===== src/rtl/generator_ctrl_pkg.sv =====
// Shared types and constants for the generator sequencer and its parameter bank.
package generator_ctrl_pkg;

  typedef enum logic [2:0] {
    ST_IDLE,
    ST_LOAD,
    ST_READY,
    ST_SETTLE,
    ST_STREAM
  } state_t;

  localparam int N_PARAM      = 45;
  localparam int OFF_W_L2     = 0;
  localparam int OFF_W_L3     = 6;
  localparam int OFF_B_L2     = 33;
  localparam int OFF_B_L3     = 36;
  localparam int OUT_LAST_IDX = 8;
  localparam int PTR_W        = 6;
  localparam int IDX_W        = 4;

endpackage


===== src/rtl/gen_param_bank.sv =====
// 45-word parameter register file for the 2-3-9 generator. Words are stored in
// flat load order and fanned out onto the four flattened parameter buses.
module gen_param_bank
  import generator_ctrl_pkg::*;
#(
  parameter int WIDTH       = 32,
  parameter int N_INPUT     = 2,
  parameter int N_NEURON_L2 = 3,
  parameter int N_NEURON_L3 = 9
) (
  input  logic                                  clk,
  input  logic                                  rst_n,
  input  logic                                  we,
  input  logic [PTR_W-1:0]                      addr,
  input  logic [WIDTH-1:0]                      data,
  output logic [N_INPUT*N_NEURON_L2*WIDTH-1:0]     w_L2,
  output logic [N_NEURON_L2*N_NEURON_L3*WIDTH-1:0] w_L3,
  output logic [N_NEURON_L2*WIDTH-1:0]             b_L2,
  output logic [N_NEURON_L3*WIDTH-1:0]             b_L3
);

  localparam logic [PTR_W-1:0] LAST_ADDR = PTR_W'(N_PARAM - 1);

  logic [WIDTH-1:0] bank [N_PARAM];

  // Single write port; addresses beyond the last word are dropped.
  always_ff @(posedge clk or negedge rst_n) begin
    if (!rst_n) begin
      for (int i = 0; i < N_PARAM; i++) bank[i] <= '0;
    end else if (we && (addr <= LAST_ADDR)) begin
      bank[addr] <= data;
    end
  end

  for (genvar i = 0; i < N_INPUT*N_NEURON_L2; i++) begin : g_w_l2
    assign w_L2[i*WIDTH +: WIDTH] = bank[OFF_W_L2 + i];
  end

  for (genvar i = 0; i < N_NEURON_L2*N_NEURON_L3; i++) begin : g_w_l3
    assign w_L3[i*WIDTH +: WIDTH] = bank[OFF_W_L3 + i];
  end

  for (genvar i = 0; i < N_NEURON_L2; i++) begin : g_b_l2
    assign b_L2[i*WIDTH +: WIDTH] = bank[OFF_B_L2 + i];
  end

  for (genvar i = 0; i < N_NEURON_L3; i++) begin : g_b_l3
    assign b_L3[i*WIDTH +: WIDTH] = bank[OFF_B_L3 + i];
  end

endmodule


===== src/rtl/generator_ctrl.sv =====
// Sequencer around the combinational 2-3-9 generator MLP: loads the parameter
// bank from a serial config stream, holds one sample on the generator inputs
// for SETTLE cycles, captures the 9 outputs and streams them out.
// Optional build macro GENERATOR_CTRL_BURST_OUT_EN: results leave as a single
// beat on out_bus instead of nine serial beats.
module generator_ctrl
  import generator_ctrl_pkg::*;
#(
  parameter int WIDTH       = 32,
  parameter int N_INPUT     = 2,
  parameter int N_NEURON_L2 = 3,
  parameter int N_NEURON_L3 = 9,
  parameter int SETTLE      = 2
) (
  input  logic                                     clk,
  input  logic                                     rst_n,
  input  logic                                     cfg_start,
  input  logic                                     cfg_valid,
  output logic                                     cfg_ready,
  input  logic [WIDTH-1:0]                         cfg_data,
  output logic                                     cfg_loaded,
  input  logic                                     in_valid,
  output logic                                     in_ready,
  input  logic signed [WIDTH-1:0]                  in_a1,
  input  logic signed [WIDTH-1:0]                  in_a2,
  output logic signed [WIDTH-1:0]                  gen_a_1,
  output logic signed [WIDTH-1:0]                  gen_a_2,
  output logic [N_INPUT*N_NEURON_L2*WIDTH-1:0]     w_L2,
  output logic [N_NEURON_L2*N_NEURON_L3*WIDTH-1:0] w_L3,
  output logic [N_NEURON_L2*WIDTH-1:0]             b_L2,
  output logic [N_NEURON_L3*WIDTH-1:0]             b_L3,
  input  logic [N_NEURON_L3*WIDTH-1:0]             gen_y,
  output logic                                     out_valid,
  input  logic                                     out_ready,
  output logic [WIDTH-1:0]                         out_data,
  output logic [IDX_W-1:0]                         out_idx,
  output logic                                     out_last,
  output logic                                     busy
`ifdef GENERATOR_CTRL_BURST_OUT_EN
  ,
  output logic [N_NEURON_L3*WIDTH-1:0]             out_bus
`endif
);

  localparam int CNT_W = $clog2(SETTLE + 1);
  localparam logic [PTR_W-1:0] LAST_PTR = PTR_W'(N_PARAM - 1);
  localparam logic [IDX_W-1:0] LAST_IDX = IDX_W'(OUT_LAST_IDX);
`ifdef GENERATOR_CTRL_BURST_OUT_EN
  localparam logic [IDX_W-1:0] FIRST_IDX = LAST_IDX;
`else
  localparam logic [IDX_W-1:0] FIRST_IDX = '0;
`endif

  state_t           state, state_nxt;
  logic [PTR_W-1:0] ptr;
  logic [CNT_W-1:0] cnt;
  logic [IDX_W-1:0] idx;
  logic [WIDTH-1:0] res_buf [N_NEURON_L3];
  logic             cfg_hs, in_hs, out_hs, start_ok, capture;

  assign cfg_hs   = cfg_valid && cfg_ready;
  assign in_hs    = in_valid && in_ready;
  assign out_hs   = out_valid && out_ready;
  assign start_ok = cfg_start &&
                    ((state == ST_IDLE) || (state == ST_LOAD) || (state == ST_READY));
  assign capture  = (state == ST_SETTLE) && (cnt == CNT_W'(1));
  assign out_idx  = idx;

  gen_param_bank #(
    .WIDTH       (WIDTH),
    .N_INPUT     (N_INPUT),
    .N_NEURON_L2 (N_NEURON_L2),
    .N_NEURON_L3 (N_NEURON_L3)
  ) u_bank (
    .clk   (clk),
    .rst_n (rst_n),
    .we    (cfg_hs),
    .addr  (ptr),
    .data  (cfg_data),
    .w_L2  (w_L2),
    .w_L3  (w_L3),
    .b_L2  (b_L2),
    .b_L3  (b_L3)
  );

  // State register.
  always_ff @(posedge clk or negedge rst_n) begin
    if (!rst_n) state <= ST_IDLE;
    else        state <= state_nxt;
  end

  // Next-state decode; cfg_start has priority over a sample in READY.
  always_comb begin
    state_nxt = state;
    case (state)
      ST_IDLE:   if (cfg_start) state_nxt = ST_LOAD;
      ST_LOAD:   if (cfg_hs && (ptr == LAST_PTR)) state_nxt = ST_READY;
      ST_READY: begin
        if (cfg_start)  state_nxt = ST_LOAD;
        else if (in_hs) state_nxt = ST_SETTLE;
      end
      ST_SETTLE: if (capture) state_nxt = ST_STREAM;
      ST_STREAM: if (out_hs && out_last) state_nxt = ST_READY;
      default:   state_nxt = ST_IDLE;
    endcase
  end

  // Handshake and result outputs decoded from the current state.
  always_comb begin
    cfg_ready = (state == ST_LOAD) && !cfg_start;
    in_ready  = (state == ST_READY) && !cfg_start;
    out_valid = (state == ST_STREAM);
    out_last  = (state == ST_STREAM) && (idx == LAST_IDX);
    busy      = (state == ST_SETTLE) || (state == ST_STREAM);
`ifdef GENERATOR_CTRL_BURST_OUT_EN
    out_data  = res_buf[0];
`else
    out_data  = res_buf[idx];
`endif
  end

`ifdef GENERATOR_CTRL_BURST_OUT_EN
  for (genvar k = 0; k < N_NEURON_L3; k++) begin : g_out_bus
    assign out_bus[k*WIDTH +: WIDTH] = res_buf[k];
  end
`endif

  // Load pointer, sample hold, settle countdown, result capture and out index.
  always_ff @(posedge clk or negedge rst_n) begin
    if (!rst_n) begin
      ptr        <= '0;
      cnt        <= '0;
      idx        <= '0;
      cfg_loaded <= 1'b0;
      gen_a_1    <= '0;
      gen_a_2    <= '0;
      for (int k = 0; k < N_NEURON_L3; k++) res_buf[k] <= '0;
    end else begin
      if (start_ok) begin
        ptr        <= '0;
        cfg_loaded <= 1'b0;
      end else if (cfg_hs) begin
        if (ptr == LAST_PTR) begin
          ptr        <= '0;
          cfg_loaded <= 1'b1;
        end else begin
          ptr <= ptr + PTR_W'(1);
        end
      end
      if (in_hs) begin
        gen_a_1 <= in_a1;
        gen_a_2 <= in_a2;
        cnt     <= CNT_W'(SETTLE);
      end else if (state == ST_SETTLE) begin
        cnt <= cnt - CNT_W'(1);
      end
      if (capture) begin
        for (int k = 0; k < N_NEURON_L3; k++) res_buf[k] <= gen_y[k*WIDTH +: WIDTH];
        idx <= FIRST_IDX;
      end else if (out_hs) begin
        idx <= out_last ? '0 : idx + IDX_W'(1);
      end
    end
  end

endmodule


===== config.mk =====
export PLATFORM = asap7
export DESIGN_NAME = generator_ctrl
export DESIGN_NICKNAME = d
export VERILOG_FILES = /design/src/rtl/generator_ctrl_pkg.sv /design/src/rtl/gen_param_bank.sv /design/src/rtl/generator_ctrl.sv
export SDC_FILE = /design/constraint.sdc
export NUM_CORES = 2
export LEC_CHECK = 0
export ABC_AREA = 1
export CORE_AREA = 1.5 1.5 63.8 64
export CORNER = WC
export CTS_CLUSTER_DIAMETER = 8
export DETAILED_ROUTE_END_ITERATION = 6
export DIE_AREA = 0 0 65.3 65.5
export DONT_BUFFER_PORTS = 1
export GPL_ROUTABILITY_DRIVEN = 0
export MAX_ROUTING_LAYER = M5
export SYNTH_ARGS = -nofsm -noshare
export SYNTH_HDL_FRONTEND = slang
export SYNTH_SLANG_ARGS = --single-unit

===== constraint.sdc =====
# times in ps, capacitances in fF
create_clock -name clk -period 620 [get_ports clk]
set_input_delay 93 -clock clk [delete_from_list [all_inputs] [get_ports clk]]
set_output_delay 93 -clock clk [all_outputs]
set_load 10 [all_outputs]

# After elaboration in Yosys (flattened, before gate mapping)
# Cells that the tools add are included.
totals:
  ff_bits: 1808
  latch_bits: 0
  ram_bits: 0
  rom_bits: 0
  inputBits: 390
  out_inout_bits: 1546
  wordCells: 129
  memories: 0
classes:
  add_sub_neg: 3
  n_mul: 0
  n_div: 0
  n_lt_le_gt_ge: 4
  eq_ne: 12
  n_shift: 0
  n_mux: 24
  bitwise: 2
  reduce_logical: 23
op_table:
  columns: ["cell", "n"]
  rows:
  - ["bitwise mux 1440 bit", 1]
  - ["demux 32 bit (select 6 bit)", 1]
  - ["binary-select mux 32 bit (select 4 bit)", 1]
  - ["two-way mux 32 bit", 3]
  - ["two-way mux 3 bit", 6]
  - ["two-way mux 6 bit", 3]
  - ["case mux 3 bit (5 select lines)", 1]
  - ["logical AND 1 bit", 12]
  - ["two-way mux 4 bit", 3]
  - ["nonzero test 2 bit", 4]
  - ["greater-or-equal comparator 7 bit (second input constant)", 1]
  - ["< comparator 7 x 1 -> 1 bit (second input constant)", 1]
  - ["inverter 6 -> 7 bit", 1]
  - ["adder 6 x 1 -> 6 bit (second input constant)", 1]
  - ["equality test 3 x 2 -> 1 bit (second input constant)", 2]
  - ["equality test 6 bit (second input constant)", 1]
  - ["less-or-equal comparator 6 bit (second input constant)", 1]
  - ["inequality test 2 bit (second input constant)", 3]
  - ["greater-or-equal comparator 5 bit (second input constant)", 1]
  - ["inverter 4 -> 5 bit", 1]
  - ["AND reduction 5 bit", 1]
  - ["adder 4 x 1 -> 4 bit (second input constant)", 1]
  - ["equality test 4 bit (second input constant)", 1]
  - ["two-way mux 2 bit", 2]
  - ["other kinds (11)", 15]

# Depth between registers and ports, before layout
logic_depth:
  depth_word: 6
  mapped_depth: 11
  mapped_depth_nobuf: 8

# Cells and area by module
# Synthesis repeated with hierarchy kept, for this count alone.
unflattened:
  hier_cells: 9039
  area_unflattened_um2: 1358.244
modules_own_cells:
  columns: ["mod", "instances", "cells_per_inst", "area_per_inst_um2", "seq_area_each_um2"]
  rows:
  - ["gen_param_bank", 1, 7216, 1086.268, 545.875]
  - ["generator_ctrl", 1, 1823, 271.975, 139.501]

# Worst setup path after synthesis
# No wires, ideal clock.
synth_timing:
  path_kind: "register to register"
  startpoint: "register ptr[0]"
  endpoint: "register u_bank.bank, in the netlist u_bank.w_L3[226]"
  setup_time_ps: 37.9
  arrival_time_ps: 523.2
  required_ps: 582.1
  setup_slack_ps: 59.0
  stages_incl_launch_ff: 12
  n_path_buf: 4
  synth_period_minus_slack_ps: 561.0
  path_cell_list: "DFFASRHQNx1 NAND2x2 NOR2x1 BUFx3 AOI21x1 BUFx6f NOR2x2 NAND2x2 BUFx4f BUFx3 OAI21x1 NAND2x1"
synth_via:
  elab_chain_len: 6
  elab_cells_between_ends: 9
  cone_classes: "3 x order compare; 3 x mux; 1 x bitwise; 2 x reduce/logical"
synth_rtl:
  columns: ["item", "line", "source"]
  rows:
  - ["start, declared", "generator_ctrl.sv:55", "logic [PTR_W-1:0] ptr;"]
  - ["start signal, assigned", "generator_ctrl.sv:147", "ptr <= ptr + PTR_W'(1);"]
  - ["inverter 6 -> 7 bit (not written as such)", "gen_param_bank.sv:31", "bank[addr] <= data;"]
  - ["greater-or-equal comparator 7 bit (not written as such) / < comparator 7 x 1 -> 1 bit (equally long branches)", "gen_param_bank.sv:31", null]
  - ["logical AND 1 bit (not written as such)", "gen_param_bank.sv:31", null]
  - ["two-way mux 32 bit (not written as such)", "gen_param_bank.sv:31", null]
  - ["demux 32 bit (select 6 bit)", "gen_param_bank.sv:31", null]
  - ["bitwise mux 1440 bit", "gen_param_bank.sv:31", null]
  - ["end signal, assigned by index", "gen_param_bank.sv:31", null]
  - ["end, declared", "gen_param_bank.sv:24", "logic [WIDTH-1:0] bank [N_PARAM];"]
# Several ways; a longest one is shown, not always the timed one.
# A chain may end at the register's enable or synchronous reset.

# Worst setup path after layout
layout_timing:
  startpoint: "register idx[0] (netlist: out_idx[0])"
  endpoint: "output out_data[24]"
layout_via:
  elab_chain_len: 4
layout_rtl:
  columns: ["item", "line", "source"]
  rows:
  - ["start, declared", "generator_ctrl.sv:57", "logic [IDX_W-1:0] idx;"]
  - ["start signal, assigned", "generator_ctrl.sv:161", "idx <= out_last ? '0 : idx + IDX_W'(1);"]
  - ["inverter 4 -> 5 bit (not written as such)", "generator_ctrl.sv:118", "out_data = res_buf[idx];"]
  - ["binary-select mux 32 bit (select 4 bit)", "generator_ctrl.sv:118", null]
  - ["two-way mux 32 bit (not written as such) (2 in series)", "generator_ctrl.sv:118", null]
  - ["end, declared", "generator_ctrl.sv:35", "output logic [WIDTH-1:0] out_data,"]
# Every way passes these cells. The select of a mux whose other input is x is not followed.

==> impl_metrics.env <==
export IMPL_outcome="finished with violations"
export IMPL_violations="slew limit, setup timing"
export IMPL_drc=0
export IMPL_antenna_cells=0
export IMPL_powerDensity_nw_per_um2=5835
export IMPL_clockBufferDepth=4
export IMPL_grt_overflow=0
export IMPL_irDropWorstVdd_uv=4550
export IMPL_synth_cells=9789
export IMPL_setup_viol=174
export IMPL_grt_max_degree=171
export IMPL_die_area_sq_um=4277
export IMPL_synth_top_cell_by_area="DFFASRHQNx1"
export IMPL_fin_nets=13480
export IMPL_wirelength_mm=55.77
export IMPL_p_total_mw=10.38
export IMPL_r2r_end="u_bank.w_L3[644]"
export IMPL_final_setup_skew_ps=20.04
export IMPL_io_buffers=0
export IMPL_instances_no_fill=13902
export IMPL_finalCritPeriodShare_pct=108.5
export IMPL_cts_root_buffer="BUFx16f"
export IMPL_netlist_area_sq_um=1450
export IMPL_critPathArrivalTime_ps=580
export IMPL_clkTransAtPathRegs_ps=20
export IMPL_synth_seq_area_share_pct=47.27
export IMPL_worst_slack_ps=-52.74
export IMPL_r2r_start="ptr[3]"
export IMPL_synth_top_cells_by_area="DFFASRHQNx1, NAND3x1, OAI21x1"
export IMPL_grt_pass1_vias=94317
export IMPL_timing_fmax_mhz=1486
export IMPL_seq_area_sq_um=685.4
export IMPL_holdCritStartpoint="cfg_data[9]"
export IMPL_hold_depth=4
export IMPL_drt_iter0_markers=2689
export IMPL_ys_ff_latch=1808
export IMPL_p_leak_nw=16810
export IMPL_synth_ff_type="DFFASRHQNx1"
export IMPL_num_vias=112849
export IMPL_start_kind="flop"
export IMPL_coreArea_sq_um=3883
export IMPL_boundaryPins=1936
export IMPL_synth_cell_types=29
export IMPL_cts_buffers=150
export IMPL_reg2reg_depth=9
export IMPL_rsz0062_at_grt="true"
export IMPL_mostFrequentLayoutCells="BUFx2, DFFASRHQNx1, TIEHIx1, INVx1, OAI21x1"
export IMPL_die_w_microns=65.30
export IMPL_ys_async_sr_fraction_pct=100.0
export IMPL_viasPerCell=8.117
export IMPL_first_pass_iters=7
export IMPL_start_util_pct=37.34
export IMPL_critPathMaxFanout=27
export IMPL_final_common_cell="BUFx2"
export IMPL_endpoint_kind="output port"
export IMPL_dp_cells=11877
export IMPL_relSlewSlack_pct=-38.68
export IMPL_finish_utilization_pct=45.83
export IMPL_rows=231
export IMPL_multiInputGateArea_sq_um=626.6
export IMPL_tightest_slew_ps=443.8
export IMPL_cts_sinks=1808
export IMPL_grt_pass1_wl_mm=74.40
export IMPL_dp_hpwl_mm=36.13
export IMPL_final_min_clock_period_ps=672.7
export IMPL_crit_type="flop to output port"
export IMPL_hold_violations=0
export IMPL_ctsHtreeMaxLevel=4
export IMPL_dieHeight_microns=65.50
export IMPL_hold_class="primary input to flop"
export IMPL_track_usage_pct=19.44
export IMPL_yosys_area_top_type_share_pct=47.27
export IMPL_wire_per_inst_microns=4.012
export IMPL_yosys_warnings=1
export IMPL_clk_latency_ps=170
export IMPL_syn_to_final_growth_pct=22.75
export IMPL_final_antenna_net_count=0
export IMPL_avgSynthCellArea_sq_um=0.1481
export IMPL_rrSetupSlack_ps=20
export IMPL_maxSlewViolCount=99
export IMPL_layout_drive_gt1_share_pct=19.76
export IMPL_cts_tree="done"
export IMPL_whs_endpoint="u_bank.w_L3[297]"
export IMPL_worstPathRequired_ps=527
export IMPL_n_fill_cell=17384
export IMPL_drv_cap=0
cell usage after synthesis (7+ instances only):
| master | n |
|---|---|
| AND2x2 | 11 |
| AND3x1 | 46 |
| AO21x1 | 648 |
| BUFx2 | 717 |
| BUFx3 | 180 |
| BUFx4 | 15 |
| DFFASRHQNx1 | 1808 |
| INVx1 | 1574 |
| NAND2x1 | 1459 |
| NAND2x2 | 7 |
| NAND3x1 | 1377 |
| NOR2x1 | 405 |
| OAI21x1 | 1479 |
| OR2x2 | 33 |
per-stage QoR:
| step | hold slack (ps) | worst slack [ps] | setup TNS [ps] | area, sq um |
|---|---|---|---|---|
| 5_1_grt | 0.01894 | -80.38 | -2218 | 1780 |
| 6_report | 13.93 | -52.74 | -5276 | 1780 |
| 2_1_floorplan | 64.75 | 58.96 | 0 | 1529 |
| 4_1_cts | 0.01540 | -95.25 | -2555 | 1757 |
| 3_3_place_gp | 69.36 | -225.6 | -63275 | 1536 |
| 3_5_place_dp | 69.11 | -222.9 | -62403 | 1536 |
worst max path at each step:
stage	slack, ps	from	endpoint
after detailed placement	-223	rst_n	res_buf[228]
after global routing	-80	out_idx[0]	out_data[31]
after floorplan	59	ptr[0]	u_bank.w_L3[226]
after CTS	-95	out_idx[0]	out_data[29]
after global placement	-226	rst_n	gen_a_2[5]
final	-53	out_idx[0]	out_data[24]
cell type report:
class	instances	share of cell area (%)
inverter	1574	3.902
tie	1808	4.444
timing repair buffer	2257	11.78
clock buffer	183	3.927
multi-input combinational	5491	35.21
tap	695	1.139
sequential	1808	38.51
clock inverter	86	1.089
where the power goes:
| part | total, mW | switching (mW) | leakage (nW) | internal, mW |
|---|---|---|---|---|
| logic | 4.41 | 2.84 | 11500 | 1.56 |
| clock network | 3.36 | 1.26 | 1780 | 2.10 |
| registers | 2.61 | 0.250 | 3520 | 2.36 |
kinds of logic after synthesis:
logic type / after synthesis / share of synthesized area, %
compound gates: 2136 / 15.88
other cells: 1 / 0.003017
buf+inv: 2489 / 9.574
xor+xnor: 3 / 0.03319
simple gates: 3352 / 27.24
flops: 1808 / 47.27
routing by layer:
| layer | vias up | GRT usage, % | wire (microns) |
|---|---|---|---|
| M7 | - | - | 0 |
| M6 | 0 | - | 0 |
| M5 | 0 | 3.587 | 2624 |
| M4 | 1810 | 8.045 | 9959 |
| M3 | 11498 | 30.14 | 26390 |
| M2 | 64184 | 31.57 | 16800 |
| M1 | 35357 | - | - |
registers in the layout, indices dropped and copies added (netlist names):
| register | count |
|---|---|
| u_bank.b_L2 | 96 |
| ptr | 6 |
| u_bank.w_L2 | 192 |
| gen_a_1 | 32 |
| u_bank.w_L3 | 864 |
| u_bank.b_L3 | 288 |
| gen_a_2 | 32 |
| state | 3 |
| res_buf | 288 |
| cnt | 2 |
| cfg_loaded | 1 |
| out_idx | 4 |
what timing repair did:
item | in CTS | in global routing
hold buffers | 1655 | 17
setup buffers | 16 | 13
pin swaps | 13 | 9
cloned | 7 | 9
endpoints found under the setup margin | 233 | 658
hold endpoints to repair | 1895 | 116
worst max-delay path, cell delays in order, from the launching register on:
cell and delay, ps:
DFFASRHQNx1 86, BUFx6f 37, INVx5 23, BUFx6f 47, AO21x1 44, AO21x1 39
NAND2x1 20, OAI21x1 17, OAI21x1 43, BUFx6f 48
Power figures use the tool's default switching activity.
